`src/rtl/ram16_frame_ctrl.sv`:
```
// rtl/ram16_frame_ctrl.sv - single-frame RAM16 sample buffer sequencer (optional auto-clear: RAM16_CTRL_AUTOCLR_EN)
`timescale 1ns/1ps
module ram16_frame_ctrl #(
    parameter int ADDR_WIDTH = 2,
    parameter int FCNT_WIDTH = 8
) (
    input  logic                  CLK,
    input  logic                  RST,
    input  logic                  ENABLE,
    input  logic                  S_VALID,
    output logic                  S_READY,
    input  logic [15:0]           S_DATA,
    output logic                  M_VALID,
    input  logic                  M_READY,
    output logic [15:0]           M_DATA,
    output logic                  M_LAST,
    output logic                  RAM_EN,
    output logic                  RAM_WE,
    output logic                  RAM_CLR,
    output logic [ADDR_WIDTH-1:0] RAM_A,
    output logic [15:0]           RAM_DI,
    input  logic [15:0]           RAM_DO,
    output logic                  BUSY,
    output logic [FCNT_WIDTH-1:0] FRAME_CNT
);

    localparam int DEPTH = 1 << ADDR_WIDTH;
    localparam logic [ADDR_WIDTH-1:0] PTR_LAST = ADDR_WIDTH'(DEPTH - 1);

    localparam logic [2:0] IDLE     = 3'd0;
    localparam logic [2:0] FILL     = 3'd1;
    localparam logic [2:0] RD_ISSUE = 3'd2;
    localparam logic [2:0] RD_CAP   = 3'd3;
    localparam logic [2:0] RD_HOLD  = 3'd4;
`ifdef RAM16_CTRL_AUTOCLR_EN
    localparam logic [2:0] CLEAR    = 3'd5;
`endif

    logic [2:0]            state;
    logic [ADDR_WIDTH-1:0] ptr;
    logic [2:0]            frame_end_state;

    // Where a finished frame goes: straight into the next fill, or back to idle
    assign frame_end_state = ENABLE ? FILL : IDLE;
    assign BUSY            = (state != IDLE);
    assign S_READY         = (state == FILL);

`ifdef RAM16_CTRL_AUTOCLR_EN
    assign RAM_CLR = (state == CLEAR);
`else
    assign RAM_CLR = 1'b0;
`endif

    // RAM strobes decoded from state and ptr; writes only on an input handshake
    always_comb begin
        RAM_EN = 1'b0;
        RAM_WE = 1'b0;
        RAM_A  = '0;
        RAM_DI = 16'h0000;
        case (state)
            FILL: begin
                if (S_VALID) begin
                    RAM_EN = 1'b1;
                    RAM_WE = 1'b1;
                    RAM_A  = ptr;
                    RAM_DI = S_DATA;
                end
            end
            RD_ISSUE: begin
                RAM_EN = 1'b1;
                RAM_A  = ptr;
            end
            default: begin
                RAM_EN = 1'b0;
            end
        endcase
    end

    // Frame sequencer: fill all addresses, then read/present/handshake each word in turn
    always_ff @(posedge CLK) begin
        if (RST) begin
            state     <= IDLE;
            ptr       <= '0;
            M_VALID   <= 1'b0;
            M_LAST    <= 1'b0;
            M_DATA    <= 16'h0000;
            FRAME_CNT <= '0;
        end else begin
            case (state)
                IDLE: begin
                    if (ENABLE) begin
                        state <= FILL;
                        ptr   <= '0;
                    end
                end
                FILL: begin
                    if (S_VALID) begin
                        if (ptr == PTR_LAST) begin
                            ptr   <= '0;
                            state <= RD_ISSUE;
                        end else begin
                            ptr <= ptr + ADDR_WIDTH'(1);
                        end
                    end
                end
                RD_ISSUE: begin
                    state <= RD_CAP;
                end
                RD_CAP: begin
                    M_DATA  <= RAM_DO;
                    M_VALID <= 1'b1;
                    M_LAST  <= (ptr == PTR_LAST);
                    state   <= RD_HOLD;
                end
                RD_HOLD: begin
                    if (M_READY) begin
                        M_VALID <= 1'b0;
                        M_LAST  <= 1'b0;
                        if (ptr != PTR_LAST) begin
                            ptr   <= ptr + ADDR_WIDTH'(1);
                            state <= RD_ISSUE;
                        end else begin
                            ptr       <= '0;
                            FRAME_CNT <= FRAME_CNT + FCNT_WIDTH'(1);
`ifdef RAM16_CTRL_AUTOCLR_EN
                            state     <= CLEAR;
`else
                            state     <= frame_end_state;
`endif
                        end
                    end
                end
`ifdef RAM16_CTRL_AUTOCLR_EN
                CLEAR: begin
                    state <= frame_end_state;
                end
`endif
                default: begin
                    state <= IDLE;
                end
            endcase
        end
    end

endmodule

```
`config.mk`:
```
export PLATFORM = asap7
export DESIGN_NAME = ram16_frame_ctrl
export DESIGN_NICKNAME = d
export VERILOG_FILES = /design/src/rtl/ram16_frame_ctrl.sv
export SDC_FILE = /design/constraint.sdc
export NUM_CORES = 1
export LEC_CHECK = 0
export ABC_AREA = 1
export ABC_CLOCK_PERIOD_IN_PS = 600
export BUFFER_PORTS_ARGS = -buffer_cell BUFx2_ASAP7_75t_R
export CAP_MARGIN = 20
export CORE_UTILIZATION = 45
export CORNER = TC
export CTS_CLUSTER_SIZE = 16
export DETAILED_ROUTE_END_ITERATION = 10
export GPL_ROUTABILITY_DRIVEN = 1
export PLACE_DENSITY = 0.77
export SKIP_CTS_REPAIR_TIMING = 1
export SYNTH_ARGS = -nofsm -noshare
export SYNTH_HDL_FRONTEND = slang
export SYNTH_SLANG_ARGS = --single-unit
```
`constraint.sdc`:
```
# times in ps, capacitances in fF
create_clock -name CLK -period 600 [get_ports CLK]
set_clock_uncertainty 10 [all_clocks]
set_input_delay 90 -clock CLK [delete_from_list [all_inputs] [get_ports CLK]]
set_output_delay 90 -clock CLK [all_outputs]
set_load 2 [all_outputs]
```
## After elaboration in Yosys (flattened, before gate mapping)

Index checks and enable logic that the tools add are counted.

- Word-level logic and storage cells: 50
- Bits in registers: 31

- $add $sub $neg: 2
- Reduce and logical (&&, ||, !) cells: 8
- Bitwise logic cells: 1
- Equal/unequal tests: 10
- Multiplexer cells: 23

Operators by type and width:

| kind | count |
|---|---|
| two-way mux 16 bit | 2 |
| one-hot mux 3 bit (5 select lines) | 1 |
| two-way mux 2 bit | 7 |
| two-way mux 3 bit | 4 |
| adder 8 x 1 -> 8 bit, second input constant | 1 |
| inequality test 2 bit, second input constant | 4 |
| AND reduction 4 bit | 2 |
| equality test 3 x 2 -> 1 bit, second input constant | 2 |
| one-hot mux 1 bit (2 select lines) | 3 |
| one-hot mux 2 bit (3 select lines) | 1 |
| nonzero test 3 bit | 2 |
| two-way mux 1 bit | 4 |
| one-hot mux 2 bit (2 select lines) | 1 |
| equality test 3 x 1 -> 1 bit, second input constant | 1 |
| equality test 3 bit, second input constant | 1 |
| zero test 3 bit | 1 |
| AND reduction 3 bit | 1 |
| adder 2 x 1 -> 2 bit, second input constant | 1 |
| equality test 2 bit, second input constant | 1 |
| inequality test 2 x 1 -> 1 bit, second input constant | 1 |
| AND reduction 2 bit | 1 |
| nonzero test 2 bit | 1 |
| inverter 1 bit | 1 |

## Logic depth before layout (Yosys ltp)

- Word-level depth: 4
- Mapped depth: 7

## Worst setup path after synthesis

Ideal clock, no wire load.

- Path type: register to output
- From: reg state[0]
- To: out RAM_DI[0]
- Arrival time: 209.5 ps
- Setup slack: 290.5 ps
- Buffers on the path: 1
- Cell stages (with the launch flop): 6
- Required time: 500.0 ps
- Cell sequence: DFFHQNx1 > INVx3 > NAND3x2 > NOR2x2 > BUFx3 > AND2x2

- Longest elaborated chain between the ends: 2

Ends and longest elaborated chain:

| item | RTL line | text |
|---|---|---|
| start, declared | 39 | `logic [2:0] state;` |
| start signal, assigned | 128 | `state <= frame_end_state;` |
| equality test 3 x 1 -> 1 bit | 60 | `case (state)` |
| two-way mux 16 bit | 60 |  |
| end, declared | 21 | `output logic [15:0] RAM_DI,` |

Every way passes these cells.

## Worst setup path after layout

- From: reg state[2]
- To: out RAM_DI[9]

The elaborated chain is that of the path after synthesis.

==> metrics <==
PwrDens=4140 nW/µm²; FF+latch count, synth=31; overall routed net length=480 µm; total number of vias=1,869; area of the die=89.04 µm²; 1st-pass router iterations=2; CTS max path bufs=2; hold endpoint=FRAME_CNT[3]$_SDFFE_PP0P_; # setup viols final=0; xor/xnor share of the synthesized area=0.6444%; first-pass GRT wire length=790 µm; largest net degree at the start of global routing=26; VDD IR max=1.158 mV; startpoint class of the critical path=flip-flop; Async SR Flop Fraction=0%; fin crit period=401.0 ps; CTS tree=done; TNS Setup=0 ps; Slew headroom=38.12%; Port Buffers=84; top-count cell post-synth=OA21x2; root buffer selected by CTS=BUFx2; Worst Path Required=500 ps; Final period util=66.83%; top-area cell type share of the netlist area=36.32%; run status=completed; Initial Utilization=46.15%; final-report hold violation count=0; core area=53.93 µm²; max-cap violations=0; leakage power=32.22 nW; f_max=2494 MHz; H-tree Lvls=2; WHS Path Cells=1; Placer Congestion=0.5079; synth top area cells=DFFHQNx1 36%, OA21x2 16%, AND2x2 6.7%; Antenna Nets Post-Route=0; simple-gate share of the synthesized area=25.72%; Inserted Diodes=0; compound-gate portion of the synthesized area=25.89%; Arr. time, crit path=301 ps; CP Class=reg2out; clk sinks=31; FF-to-FF End=M_LAST$_SDFFE_PP0P_; total track usage=6.851%; total number of yosys warnings=1; Crit Path Max Fanout=17; via/cell ratio=5.546; RSZ-0062 raised after global routing=false; remaining global-route overflow=0; Tightest Pin Transition=198.0 ps; DR WL/cell=1.424 µm; Die H=9.436 µm; Synth Instances=200; FF-to-FF path depth=4; Area growth, synth to finish=29.99%; M4 WL=58 µm; sequential area share after synthesis=36.32%; io pins=86; largest family of logic cells by synthesized area=compound AO/OA/AOI/OAI gates; reg2reg setup slack=316 ps; Mapped Area=24.89 µm²; DRC Markers=0; HP Class=reg2reg; chip width=9.436 µm; Initial DRC Count=49; fin. max-slew vios=0; WL M3=211 µm; Commonest cells post-synth=39 x OA21x2, 33 x INVx1, 31 x DFFHQNx1; main flop type after synthesis=DFFHQNx1; Adder-Cell Fraction of Synth Area=0%; # rows=27; M2 wire length=166 µm; Worst-Skew Late Latency=49 ps; HP Start=FRAME_CNT[3]$_SDFFE_PP0P_; vias in the first global route=1,894; layout cell share with drive strength beyond 1=59.72%; TritonCTS buffer count=5; Worst R2R Start=state[2]$_SDFFE_PP0P_; Synth cell types=28; Avg Inst Size Synth=0.1244 µm²; nets=319; Post-DP HPWL=391 µm; final hold slack=46.84 ps; cell accounting for the most synthesized area=DFFHQNx1; CP endpoint kind=output port; CTS clock-pin slew for the worst setup and hold paths=28 ps; Finished Core Util=59.99%; syn_nets=237
worst max path at each step:
stage / from / end / slack, ps / cells past startpoint
2_1_floorplan: state[0]$_SDFFE_PP0P_ / RAM_DI[0] / 291 / 5
3_3_place_gp: state[2]$_SDFFE_PP0P_ / RAM_DI[13] / 263 / 4
3_5_place_dp: state[2]$_SDFFE_PP0P_ / RAM_DI[12] / 259 / 4
4_1_cts: state[2]$_SDFFE_PP0P_ / RAM_DI[12] / 199 / 4
5_1_grt: state[2]$_SDFFE_PP0P_ / RAM_DI[7] / 186 / 4
6_report: state[2]$_SDFFE_PP0P_ / RAM_DI[9] / 199 / 4
final cells by class:
cell class | count | area, µm²
Fill cell | 321 | 21.58
Clock buffer | 8 | 0.6707
Multi-Input combinational cell | 119 | 13.01
Timing Repair Buffer | 84 | 6.124
Tap cell | 54 | 1.575
Inverter | 40 | 1.895
Tie cell | 1 | 0.04374
Sequential cell | 31 | 9.040
routing by layer:
metal	track usage (%)	part of all wire, %	vias up
M4	4.764	12	58
M5	3.093	9.2	0
M6	0	0	0
M1	-	-	790
M7	0	0	-
M2	12.97	35	897
M3	12.87	44	124
per-stage QoR:
step / area (µm²) / power [mW] / setup slack [ps] / cells
after floorplan: 24.89 / 0.09148 / 290.5 / 200
after global placement: 31.68 / 0.1006 / 263.1 / 329
after detailed placement: 31.68 / 0.1008 / 258.8 / 329
after CTS: 32.35 / 0.1348 / 199.3 / 337
after global routing: 32.35 / 0.1383 / 186.4 / 337
final: 32.35 / 0.1340 / 199.0 / 337
worst max-delay path, cell delays in order (launching register included):
cell	delay, ps
DFFHQNx1	96
NAND3x2	56
NOR2x2	42
AND2x2	32
BUFx2	21
state kept, by name, indices dropped and copies added, names as in the netlist:
| register | flops |
|---|---|
| M_DATA | 16 |
| M_VALID | 1 |
| state | 3 |
| ptr | 2 |
| FRAME_CNT | 8 |
| M_LAST | 1 |
cell families after synthesis:
kind of cell,after synthesis
other,1
and+or+nand+nor,58
DFF,31
buffers and inverters,49
AOI/OAI and AO/OA,60
xor gates and xnor gates,1
cell usage in the layout (no fill, tap or decap), types with 5 or more instances in the layout:
master | netlist | layout
DFFHQNx1 | 31 | 31
BUFx2 | 4 | 90
NAND2x1 | 8 | 8
AND2x2 | 19 | 19
AND3x1 | 5 | 5
NOR2x1 | 8 | 8
OAI21x1 | 5 | 5
AOI21x1 | 8 | 8
OA21x2 | 39 | 39
NOR3x1 | 5 | 5
INVx1 | 33 | 33
report_power, final:
group	internal [mW]	switching (mW)	leakage [nW]	total, mW
clock	0.0161	0.0200	0.682	0.0361
combinational	0.0151	0.0162	24.7	0.0314
sequential	0.0642	0.00230	6.81	0.0665
total	0.0954	0.0385	32.2	0.134
Power figures use the tool's default switching activity.
